[src/rtl/pwm_shadow_gen.sv]
// PWM generator with a one-deep shadow register for duty/period/mode updates.
// Updates take effect only at a period boundary, so output periods are never truncated.
module pwm_shadow_gen #(
   parameter int WIDTH = 16
) (
   input  logic             clk,
   input  logic             rst_n,
   input  logic [WIDTH-1:0] duty_cycle,
   input  logic [WIDTH-1:0] period,
   input  logic             center_mode,
   input  logic             upd_valid,
   output logic             upd_ready,
   output logic             pwm_out,
   output logic             cycle_start
);

   localparam logic [WIDTH-1:0] ONE = {{(WIDTH-1){1'b0}}, 1'b1};

   logic [WIDTH-1:0] act_period_q, act_period_d;
   logic [WIDTH-1:0] act_duty_q, act_duty_d;
   logic             act_center_q, act_center_d;
   logic [WIDTH-1:0] pend_period_q, pend_period_d;
   logic [WIDTH-1:0] pend_duty_q, pend_duty_d;
   logic             pend_center_q, pend_center_d;
   logic             pend_full_q, pend_full_d;
   logic [WIDTH-1:0] cnt_q, cnt_d;
   logic             down_q, down_d;
   logic             pwm_q, pwm_d;
   logic             cs_q, cs_d;

   logic accept;
   logic per_zero;
   logic at_top;
   logic bnd;
   logic term;

   always_comb begin
      accept   = upd_valid && !pend_full_q;
      per_zero = (act_period_q == '0);
      at_top   = (cnt_q == act_period_q - ONE);
      bnd      = per_zero
               || (!act_center_q && at_top)
               || (act_center_q && down_q && (cnt_q == '0))
               || (act_center_q && (act_period_q == ONE));

      // The subtraction in the center compare only runs when duty < period, so it never wraps.
      if (per_zero || (act_duty_q == '0))
         term = 1'b0;
      else if (act_duty_q >= act_period_q)
         term = 1'b1;
      else if (act_center_q)
         term = (cnt_q >= act_period_q - act_duty_q);
      else
         term = (cnt_q < act_duty_q);

      act_period_d  = act_period_q;
      act_duty_d    = act_duty_q;
      act_center_d  = act_center_q;
      pend_period_d = pend_period_q;
      pend_duty_d   = pend_duty_q;
      pend_center_d = pend_center_q;
      pend_full_d   = pend_full_q;
      cnt_d         = cnt_q;
      down_d        = down_q;

      if (bnd && pend_full_q) begin
         act_period_d = pend_period_q;
         act_duty_d   = pend_duty_q;
         act_center_d = pend_center_q;
         pend_full_d  = 1'b0;
         cnt_d        = '0;
         down_d       = 1'b0;
      end else if (per_zero) begin
         cnt_d  = '0;
         down_d = 1'b0;
      end else if (!act_center_q) begin
         cnt_d  = at_top ? '0 : cnt_q + ONE;
         down_d = 1'b0;
      end else if (!down_q) begin
         // Turnaround ticks hold cnt so each extreme is visited twice.
         if (at_top) down_d = 1'b1;
         else        cnt_d  = cnt_q + ONE;
      end else begin
         if (cnt_q == '0) down_d = 1'b0;
         else             cnt_d  = cnt_q - ONE;
      end

      // A load needs pend_full set and an accept needs it clear, so they never collide.
      if (accept) begin
         pend_period_d = period;
         pend_duty_d   = duty_cycle;
         pend_center_d = center_mode;
         pend_full_d   = 1'b1;
      end

      pwm_d = term;
      cs_d  = !per_zero && (cnt_q == '0) && !down_q;
   end

   always_ff @(posedge clk or negedge rst_n) begin
      if (!rst_n) begin
         act_period_q  <= '0;
         act_duty_q    <= '0;
         act_center_q  <= 1'b0;
         pend_period_q <= '0;
         pend_duty_q   <= '0;
         pend_center_q <= 1'b0;
         pend_full_q   <= 1'b0;
         cnt_q         <= '0;
         down_q        <= 1'b0;
         pwm_q         <= 1'b0;
         cs_q          <= 1'b0;
      end else begin
         act_period_q  <= act_period_d;
         act_duty_q    <= act_duty_d;
         act_center_q  <= act_center_d;
         pend_period_q <= pend_period_d;
         pend_duty_q   <= pend_duty_d;
         pend_center_q <= pend_center_d;
         pend_full_q   <= pend_full_d;
         cnt_q         <= cnt_d;
         down_q        <= down_d;
         pwm_q         <= pwm_d;
         cs_q          <= cs_d;
      end
   end

   assign upd_ready   = !pend_full_q;
   assign pwm_out     = pwm_q;
   assign cycle_start = cs_q;

endmodule
[config.mk]
export PLATFORM = asap7
export DESIGN_NAME = pwm_shadow_gen
export DESIGN_NICKNAME = d
export VERILOG_FILES = /design/src/rtl/pwm_shadow_gen.sv
export SDC_FILE = /design/constraint.sdc
export NUM_CORES = 1
export LEC_CHECK = 0
export BUFFER_PORTS_ARGS = -buffer_cell BUFx2_ASAP7_75t_R
export CAP_MARGIN = 5
export CORE_MARGIN = 0.5
export CORE_UTILIZATION = 48
export CORNER = BC
export DETAILED_ROUTE_END_ITERATION = 8
export PLACE_DENSITY = 0.67
export SLEW_MARGIN = 20
export SYNTH_ARGS = -nofsm -noshare
export SYNTH_HDL_FRONTEND = slang
export SYNTH_SLANG_ARGS = --single-unit
[constraint.sdc]
# times in ps, capacitances in fF
create_clock -name clk -period 480 [get_ports clk]
set_input_delay 24 -clock clk [delete_from_list [all_inputs] [get_ports clk]]
set_output_delay 24 -clock clk [all_outputs]
set_load 2 [all_outputs]
==> flow_metrics.py, run 1 <==
metrics = {
    "clock_tree": {
        "clock-sinks": 86,
        "clockBufferDepth": 2,
        "clk_latency_ps": 51,
        "cts_tree": "built",
        "cts_setup_buffers": 0,
        "clk_pin_slew_ps": 24,
        "h-tree-depth": 3,
        "root_buffer": "BUFx4",
        "cts_hold_buf": 68,
        "cts_buffers": 9,
        "cts-resized-gates": 0,
    },
    "sta": {
        "layout_setup_ws_ps": 88.75,
        "drv_slew": 0,
        "post-route-period-util_pct": 81.51,
        "tightest_slew_ps": 216.1,
        "finalSetupViolCount": 0,
        "slew_headroom_pct": 32.48,
        "rsz0062_at_grt": "false",
        "fmax_mhz": 2556,
        "hold_viol_final": 0,
        "fin_crit_ps": 391.2,
        "finalClockSkew_ps": 4.895,
        "tns_ps": 0,
    },
    "critical_path": {
        "r2r_start": "act_period_q[1]",
        "crit_type": "reg2reg",
        "arrival_ps": 428,
        "r2r_setup_slack_ps": 89,
        "timing.rr.end": "cnt_q[15]",
        "endpoint_kind": "register",
        "required_ps": 516,
        "rr_worst_depth": 10,
        "worstPathMaxFanout": 16,
        "crit_path_start_kind": "register",
    },
    "synth": {
        "postSynthCellCount": 754,
        "netlist_top_cells_count": "86 x DFFASRHQNx1, 68 x AO21x1, 55 x INVx1",
        "yosysUniqueCellTypes": 47,
        "synth.most_common_cell": "DFFASRHQNx1",
        "syn_area_um2": 101.7,
        "yosys-top-cells-area": "DFFASRHQNx1 32%, XNOR2x2 6.6%, AO21x1 5.9%, OA21x2 4.8%, NAND2x1 4.2%",
        "postSynthAreaPerCell_um2": 0.1348,
        "synthDominantCellAreaShare_pct": 32.07,
        "ys_async_sr_fraction_pct": 100.0,
        "yosys.area.top_type": "DFFASRHQNx1",
        "yosys_warnings": 1,
        "ys_seq_area_share_pct": 32.07,
        "ys_ff_latch": 86,
        "synth_ff_type": "DFFASRHQNx1",
    },
    "run": {
        "drv_cap": 0,
    },
    "finish": {
        "seq_area_um2": 32.60,
        "fillers": 1090,
        "multi_input_area_um2": 61.72,
        "drive_gt1_share_pct": 37.16,
        "nNetsFinal": 940,
        "area_delta_synth_final_pct": 11.82,
        "diodes": 0,
    },
    "die": {
        "chipHeight_um": 15.55,
        "die_area_um2": 241.9,
        "coreArea_um2": 207.1,
        "chipWidth_um": 15.55,
        "rows": 53,
        "pin_count": 39,
        "initial_utilization_pct": 49.09,
    },
    "global_routing": {
        "overflow": 0,
        "grt_pass1_wl_um": 3347,
        "grt_pass1_vias": 6852,
        "grt_max_degree": 67,
        "grt_util_all_layers_pct": 10.53,
    },
    "placed_design": {
        "place_ws_ps": 98.07,
        "port_buffers": 38,
        "gp_congestion": 0.6032,
        "dpl.hpwl_um": 1560,
    },
    "detailed_routing": {
        "num_vias": 7518,
        "vias_per_cell": 7.422,
        "post_drt_wl_per_cell_um": 2.058,
        "wl_um": 2085,
        "drc": 0,
        "drtPass1Iterations": 4,
        "postRouteAntennaNets": 0,
        "drt_iter0_markers": 210,
    },
    "power_and_ir_drop": {
        "p_leak_nw": 63.42,
        "power.density_nw_per_um2": 7393,
        "irDropWorstVdd_v": 0.003578,
    },
    "status": {
        "status": "finished, final reports clean",
    },
    "min_path": {
        "hp-class": "in2async",
    },
}
state kept, by name, summed over array words and instances, names as in the netlist:
register       count
act_duty_q        16
act_period_q      16
cnt_q             16
pend_duty_q       16
pend_period_q     16
act_center_q       1
cycle_start        1
down_q             1
pend_center_q      1
pend_full_q        1
pwm_out            1
power breakdown:
part           internal, mW  switching [mW]
logic                 0.204           0.154
clock network        0.0568           0.111
registers             0.254          0.0606
total                 0.514           0.326
through the flow:
step                cell area, um^2  utilization (%)  hold WS (ps)  cells  total power [mW]
global placement              106.7            51.53         38.73    930            0.6596
floorplan                     105.4                -         7.097    839            0.6286
finish                        113.7            54.89         1.738   1013            0.8404
CTS                           113.7            54.89         2.943   1013            0.8411
global route                  113.7            54.89         1.980   1013            0.8684
detailed placement            106.7            51.53         38.88    930            0.6638
cells by family after synthesis:
| kind of cell | after synthesis | synth area share, % |
|---|---|---|
| adders and majority gates | 14 | 1.879 |
| AOI/OAI and AO/OA | 223 | 25.54 |
| other | 1 | 0.04302 |
| xor gates and xnor gates | 58 | 9.164 |
| and+or+nand+nor | 261 | 24.12 |
| DFF | 86 | 32.07 |
| buffers and inverters | 111 | 7.185 |
cell usage in the layout (no fill, tap or decap), drive strengths merged, types with 13 or more instances in the layout:
cell type  instances
OA211             18
XOR2              15
XNOR2             43
DFFASRHQN         86
OR2               17
INV               59
AND4              28
BUF              118
OA21              48
NAND2             50
NOR2              45
AOI21             18
AND2              37
MAJ               13
AO21              69
AND3              40
OR3               19
TIEHI             86
AO221             16
worst max-delay path, cell delays in order, from the launching register on:
cell         delay, ps
DFFASRHQNx1         78
AND5x2              53
AND4x1              33
XNOR2x2             27
OA211x2             26
OAI21x1             11
OR2x2               32
AO22x2              42
NAND2x1             23
AO21x2              30
OAI22x1             13
cell type report:
type                       count  area share [%]
multi-input combinational    556           54.29
clock inverter                 6          0.9491
timing repair buffer         109           7.131
clock buffer                   9          0.8080
sequential                    86           28.68
tie                           86           3.309
inverter                      55           2.116
tap                          106           2.719
worst max path at each step:
stage	from	end	slack, ps	depth (start not counted)
after CTS	act_period_q[1]	cnt_q[15]	94	10
after global routing	act_period_q[1]	cnt_q[15]	79	10
after floorplan	act_period_q[1]	act_period_q[2]	153	14
final	act_period_q[1]	cnt_q[15]	89	10
after detailed placement	act_period_q[1]	cnt_q[12]	98	10
after global placement	act_period_q[1]	cnt_q[12]	106	10
metal layers:
metal  routed length, um  up-vias  GRT usage (%)
M2                   837     4206          25.93
M1                     -     2879              -
M5                    32        0          1.796
M7                     0        -              0
M4                   152       34          1.845
M3                  1062      399          21.69
M6                     0        0              0
No activity file was read; power rests on OpenSTA's default activity.
==> run 2, diff against run 1 <==
--- a/config.mk
+++ b/config.mk
@@ -5,6 +5,7 @@
 export SDC_FILE = /design/constraint.sdc
 export NUM_CORES = 1
 export LEC_CHECK = 0
+export ABC_AREA = 1
 export BUFFER_PORTS_ARGS = -buffer_cell BUFx2_ASAP7_75t_R
 export CAP_MARGIN = 5
 export CORE_MARGIN = 0.5
==> constraint.sdc (replaced) <==
# times in ps, capacitances in fF
create_clock -name clk -period 380 [get_ports clk]
set_input_delay 19 -clock clk [delete_from_list [all_inputs] [get_ports clk]]
set_output_delay 19 -clock clk [all_outputs]
set_load 2 [all_outputs]
==> run 2 against run 1 <==
Against the previous run:
- via count rose by 23%
- die area up 24%
- design area rose by 30%
- worst hold slack worse by 0.051 ps
- highest routed layer unchanged
- clock power up 35%
- maximum frequency grew 7.8%
- sequential share of layout area shrank 6.6 points
- sequential power is 130% higher
==> flow_metrics.py, run 2 <==
metrics = {
    "status": {
        "status": "finished, final reports clean",
    },
    "power_and_ir_drop": {
        "power.density_nw_per_um2": 27400,
        "switching_power_mw": 2.172,
        "swShare_pct": 53.69,
        "intPower_mw": 1.874,
        "irDropWorstVdd_v": 0.007368,
        "p_comb_share_pct": 76.5,
        "p_leak_nw": 81.23,
        "seq_power_share_pct": 17.9,
        "p_clk_share_pct": 5.6,
    },
    "synth": {
        "synth.most_common_cell": "NOR2x1",
        "ys_async_sr_fraction_pct": 100.0,
        "synth_ff_type": "DFFASRHQNx1",
        "postSynthAreaPerCell_um2": 0.1218,
        "yosys.area.top_type": "DFFASRHQNx1",
        "yosys-top-cells-area": "DFFASRHQNx1 25%, NOR2x1 12%, OAI21x1 8.2%, NAND2x1 8.1%, NAND3x1 7.1%",
        "ys_seq_area_share_pct": 25.46,
        "synthDominantCellAreaShare_pct": 25.46,
        "ys_ff_latch": 86,
        "syn_area_um2": 128.0,
        "yosysUniqueCellTypes": 38,
        "netlist_top_cells_count": "181 x NOR2x1, 135 x INVx1, 119 x NAND2x1",
        "yosys_warnings": 1,
        "postSynthCellCount": 1051,
    },
    "critical_path": {
        "cp_slowest_stage_delay_ps": 55,
        "rr_worst_depth": 14,
        "worstPathMaxFanout": 66,
        "endpoint_kind": "register",
        "r2r_setup_slack_ps": 17,
        "r2r_start": "act_period_q[6]",
        "crit_slowest_cell": "DFFASRHQNx1",
        "crit_type": "reg2reg",
        "timing.rr.end": "act_duty_q[0]",
        "required_ps": 428,
        "crit_path_start_kind": "register",
        "crit_chain": "NAND2x1 > NOR2x2 > NAND3x2 > NOR2x1 > NAND3x1 > NAND2x1 > NAND3x1 > NOR2x1 > NAND2x1 > OAI21x1 > OAI21x1 > BUFx6f > NOR2x1 > AO21x1",
        "arrival_ps": 411,
    },
    "detailed_routing": {
        "drtPass1Iterations": 4,
        "post_drt_wl_per_cell_um": 1.919,
        "postRouteAntennaNets": 0,
        "drt_iter0_markers": 153,
        "num_vias": 9251,
        "wl_um": 2681,
        "vias_per_cell": 6.622,
        "drc": 0,
    },
    "clock_tree": {
        "h-tree-depth": 3,
        "clk_pin_slew_ps": 23,
        "clk_latency_ps": 53,
        "root_buffer": "BUFx4",
        "clockBufferDepth": 2,
        "cts_buffers": 9,
        "clock-sinks": 86,
        "cts_tree": "built",
    },
    "global_routing": {
        "grt_pass1_wl_um": 4188,
        "top_usage_layer": "M2",
        "grt_max_degree": 87,
        "grt_util_m4_pct": 1.636,
        "grtUsagem3_pct": 22.65,
        "overflow": 0,
        "grt_util_all_layers_pct": 10.95,
        "gr-usage-m2_pct": 27.38,
        "grt_pass1_vias": 8285,
    },
    "sta": {
        "tns_ps": 0,
        "post-route-period-util_pct": 95.48,
        "hold_viol_final": 0,
        "timing.hold.ws_ps": 1.687,
        "finalSetupViolCount": 0,
        "tightest_slew_ps": 146.6,
        "slew_headroom_pct": 54.19,
        "fmax_mhz": 2756,
        "layout_setup_ws_ps": 17.18,
        "drv_slew": 0,
        "fin_crit_ps": 362.8,
        "rsz0062_at_grt": "false",
        "finalClockSkew_ps": 6.006,
    },
    "finish": {
        "nNetsFinal": 1309,
        "area_delta_synth_final_pct": 15.36,
        "final_cell_mix": "181 x NOR2x1, 134 x INVx1, 128 x BUFx2",
        "final_common_cell": "NOR2x1",
        "final_util_pct": 56.09,
        "diodes": 0,
        "fillers": 1410,
        "post_layout_nonfiller_instances": 1397,
        "drive_gt1_share_pct": 23.73,
    },
    "die": {
        "die_area_um2": 300.4,
        "initial_utilization_pct": 48.62,
        "coreArea_um2": 263.3,
        "chipHeight_um": 17.33,
        "chipWidth_um": 17.33,
        "pin_count": 39,
        "rows": 60,
    },
    "placed_design": {
        "dp_cells": 1280,
        "port_buffers": 38,
        "dpl.hpwl_um": 2093,
        "place_ws_ps": 11.19,
        "gp_congestion": 0.5966,
    },
    "min_path": {
        "hold_start": "period[11]",
        "hp-class": "in2reg",
        "hold_end": "pend_period_q[11]",
        "min_path_cells": 4,
    },
    "run": {
        "drv_cap": 0,
    },
}
[run 2: cell families after synthesis]
group                    share of synthesized area, %
adder cells (fa/ha/maj)                        0.7744
AND/OR/NAND/NOR                                 35.87
buffers and inverters                           7.926
AO/OA/AOI/OAI                                   22.66
other                                         0.03416
flip-flops                                      25.46
XOR/XNOR                                        7.266
[run 2: timing repair]
item,CTS,global route
gates resized for setup,0,2
hold buffers,74,16
endpoints found under the hold margin,65,27
setup buffers,0,10
setup endpoints to repair,0,46
[run 2: power by group through the flow]
stage	registers, mW	clock network, mW	logic, mW
after global routing	0.737	0.239	3.23
after detailed placement	0.738	0	3.02
after floorplan	0.673	0	2.78
final	0.725	0.227	3.09
after CTS	0.728	0.230	3.05
after global placement	0.735	0	3.00
[run 2: routing by layer]
layer	part of all wire (%)	vias to the layer above	wire length, um
M7	0	-	0
M6	0	0	0
M1	-	3746	-
M4	8.6	31	230
M3	51	438	1356
M5	1.2	0	32
M2	40	5036	1062
[run 2: worst max-delay path, delay by kind of cell, from the launching register on]
kind            cells  cell delay, ps
buf+inv             1              26
simple gates       10             187
compound gates      3              52
flops               1              55
[run 2: layout make-up]
type                            count  area [um^2]  area share (%)
Sequential cell                    86        32.60           22.07
Inverter                          137        6.036           4.087
Clock buffer                       10        1.094          0.7404
Timing Repair Buffer              178        14.17           9.595
Tie cell                           86        3.762           2.547
Multi-Input combinational cell    774        85.29           57.75
Tap cell                          120        3.499           2.369
Clock inverter                      6        1.239          0.8391
[run 2: worst max-delay path by stage]
stage | endpoint | slack [ps] | cells past startpoint | start
after floorplan | cnt_q[9] | 10 | 17 | act_period_q[1]
after global placement | act_duty_q[0] | 15 | 16 | act_period_q[0]
after detailed placement | act_duty_q[0] | 11 | 14 | act_period_q[10]
after CTS | act_duty_q[0] | 9 | 16 | act_period_q[1]
after global routing | act_duty_q[0] | 0.2 | 16 | act_period_q[1]
final | act_duty_q[0] | 17 | 14 | act_period_q[6]
[run 2: per-stage QoR]
stage | total power [mW] | area (um^2)
after floorplan | 3.455 | 131.7
after global placement | 3.737 | 137.5
after detailed placement | 3.756 | 137.5
after CTS | 4.009 | 145.2
after global routing | 4.203 | 147.7
final | 4.046 | 147.7
==> run 3, diff against run 2 <==
--- a/config.mk
+++ b/config.mk
@@ -5,7 +5,6 @@
 export SDC_FILE = /design/constraint.sdc
 export NUM_CORES = 1
 export LEC_CHECK = 0
-export ABC_AREA = 1
 export BUFFER_PORTS_ARGS = -buffer_cell BUFx2_ASAP7_75t_R
 export CAP_MARGIN = 5
 export CORE_MARGIN = 0.5
==> run 3 against run 2 <==
Against the previous run:
- maximum frequency rose by 2.6%
- flip-flop and latch count is the same
- cell count down 26%
- register-to-register slack improved by 9 ps
- critical path depth shrank 4
- critical endpoint is now cnt_q[12]
- clock skew down 2.1 ps
- count of clock-buffer cells in the layout shrank 1
- non-clock buffer count is 44 lower
- die area shrank 19%
- highest routed layer unchanged
- via count fell by 16%
==> flow_metrics.py, run 3 (synthesis gave the netlist of run 1 again) <==
metrics = {
    "finish": {
        "drive_gt1_share_pct": 38.84,
        "fillers": 1069,
        "final_common_cell": "BUFx2",
        "seq_area_um2": 32.60,
        "diodes": 0,
        "area_delta_synth_final_pct": 13.42,
        "post_layout_nonfiller_instances": 1038,
        "nNetsFinal": 965,
        "multi_input_area_um2": 61.72,
        "final_util_pct": 55.68,
        "final_cell_mix": "108 x BUFx2, 86 x DFFASRHQNx1, 86 x TIEHIx1",
    },
    "sta": {
        "hold_viol_final": 0,
        "slew_headroom_pct": 29.06,
        "finalSetupViolCount": 0,
        "tns_ps": 0,
        "finalClockSkew_ps": 3.928,
        "post-route-period-util_pct": 93.10,
        "fmax_mhz": 2827,
        "timing.hold.ws_ps": 1.823,
        "rsz0062_at_grt": "false",
        "fin_crit_ps": 353.8,
        "drv_slew": 0,
        "tightest_slew_ps": 227.0,
    },
    "die": {
        "coreArea_um2": 207.1,
        "die_area_um2": 241.9,
        "chipWidth_um": 15.55,
        "chipHeight_um": 15.55,
        "rows": 53,
        "initial_utilization_pct": 49.09,
        "pin_count": 39,
    },
    "critical_path": {
        "worstPathMaxFanout": 16,
        "cp_slowest_stage_delay_ps": 52,
        "crit_type": "reg2reg",
        "crit_slowest_cell": "DFFASRHQNx1",
        "crit_chain": "AND5x2 > AND4x1 > XNOR2x2 > OA211x2 > OAI21x1 > OR2x2 > AO22x2 > NAND2x1 > AO21x2 > OAI22x1",
        "arrival_ps": 390,
        "endpoint_kind": "register",
        "cp_top_family": "simple AND/OR/NAND/NOR gates",
        "crit_path_start_kind": "register",
        "required_ps": 416,
        "critPathBufInv": 0,
    },
    "clock_tree": {
        "cts-resized-gates": 0,
        "clk_latency_ps": 51,
        "h-tree-depth": 3,
        "cts_tree": "built",
        "clk_pin_slew_ps": 24,
        "root_buffer": "BUFx4",
        "cts_buffers": 9,
        "clock-sinks": 86,
        "clockBufferDepth": 2,
    },
    "placed_design": {
        "dpl.hpwl_um": 1613,
        "dp_cells": 953,
        "gp_congestion": 0.5807,
        "port_buffers": 38,
    },
    "min_path": {
        "hp-class": "in2reg",
    },
    "detailed_routing": {
        "route.m3.wl_um": 1110,
        "vias_per_cell": 7.467,
        "drt_iter0_markers": 192,
        "routed-wl-m4_um": 150,
        "post_drt_wl_per_cell_um": 2.079,
        "wl_um": 2158,
        "wl_m2_um": 869,
        "drtPass1Iterations": 3,
        "num_vias": 7751,
        "top_layer": "M5",
        "postRouteAntennaNets": 0,
        "drc": 0,
    },
    "global_routing": {
        "grt_pass1_vias": 7013,
        "grt_max_degree": 87,
        "overflow": 0,
        "grt_util_all_layers_pct": 10.82,
        "grt_pass1_wl_um": 3412,
    },
    "status": {
        "status": "finished, final reports clean",
    },
    "power_and_ir_drop": {
        "p_leak_nw": 65.59,
        "irDropWorstVdd_v": 0.003558,
        "power.density_nw_per_um2": 9264,
        "power.total_mw": 1.068,
    },
    "run": {
        "drv_cap": 0,
    },
}
-- run 3: changes by cell type in the layout (fill, tap and decap cells not counted), moves of 22 or more --
cell	before	now
NOR2x1	181	45
NOR3x1	30	3
INVx1	134	55
AND4x1	6	28
OAI21x1	90	10
XNOR2x2	14	42
AOI21x1	60	18
XOR2x2	44	15
OA21x2	12	48
NAND2x1	118	49
NAND3x1	57	3
AND3x1	14	40
-- run 3: what timing repair did --
| item | in CTS | in global routing |
|---|---|---|
| hold buffers | 69 | 1 |
| setup buffers | 0 | 0 |
| endpoints found under the hold margin | 84 | 19 |
-- run 3: cell type report --
| cell class | instances | area share [%] |
|---|---|---|
| tap | 106 | 2.680 |
| inverter | 55 | 2.086 |
| tie | 86 | 3.262 |
| timing repair buffer | 134 | 8.901 |
| clock inverter | 6 | 0.4805 |
| clock buffer | 9 | 0.7966 |
| sequential | 86 | 28.27 |
| multi-input combinational | 556 | 53.52 |
-- run 3: per-layer routing --
| layer | GRT usage (%) | up-vias |
|---|---|---|
| M1 | - | 2930 |
| M2 | 26.53 | 4369 |
| M3 | 22.51 | 420 |
| M4 | 1.619 | 32 |
| M5 | 1.897 | 0 |
| M6 | 0 | 0 |
| M7 | 0 | - |
-- run 3: per-stage QoR --
stage               setup slack, ps  cell area [um^2]
global route                  15.86             115.3
global placement              37.91             108.7
finish                        26.23             115.3
CTS                           30.65             115.2
floorplan                     52.86             105.4
detailed placement            33.72             108.7
-- run 3: path summary, 6_finish.rpt --
kind,startpoint,endpoint,slack [ps],depth (start not counted)
worst max-delay path,act_period_q[1],cnt_q[12],26,10
worst min-delay path,period[12],pend_period_q[12],2,4
worst max register to register,act_period_q[1],cnt_q[12],26,10
worst min register to register,pend_duty_q[5],act_duty_q[5],46,2
max in group asynchronous,rst_n,act_period_q[1],303,4
min in group asynchronous,rst_n,cnt_q[14],6,4
-- run 3: report_power, final --
part	internal, mW	switching, mW
Clock	0.0686	0.134
Sequential	0.321	0.0551
Combinational	0.268	0.222
Total	0.657	0.411
-- run 3: worst min-delay path: stages --
cell and delay, ps:
BUFx2 10, BUFx2 12, BUFx2 12, AO21x1 14
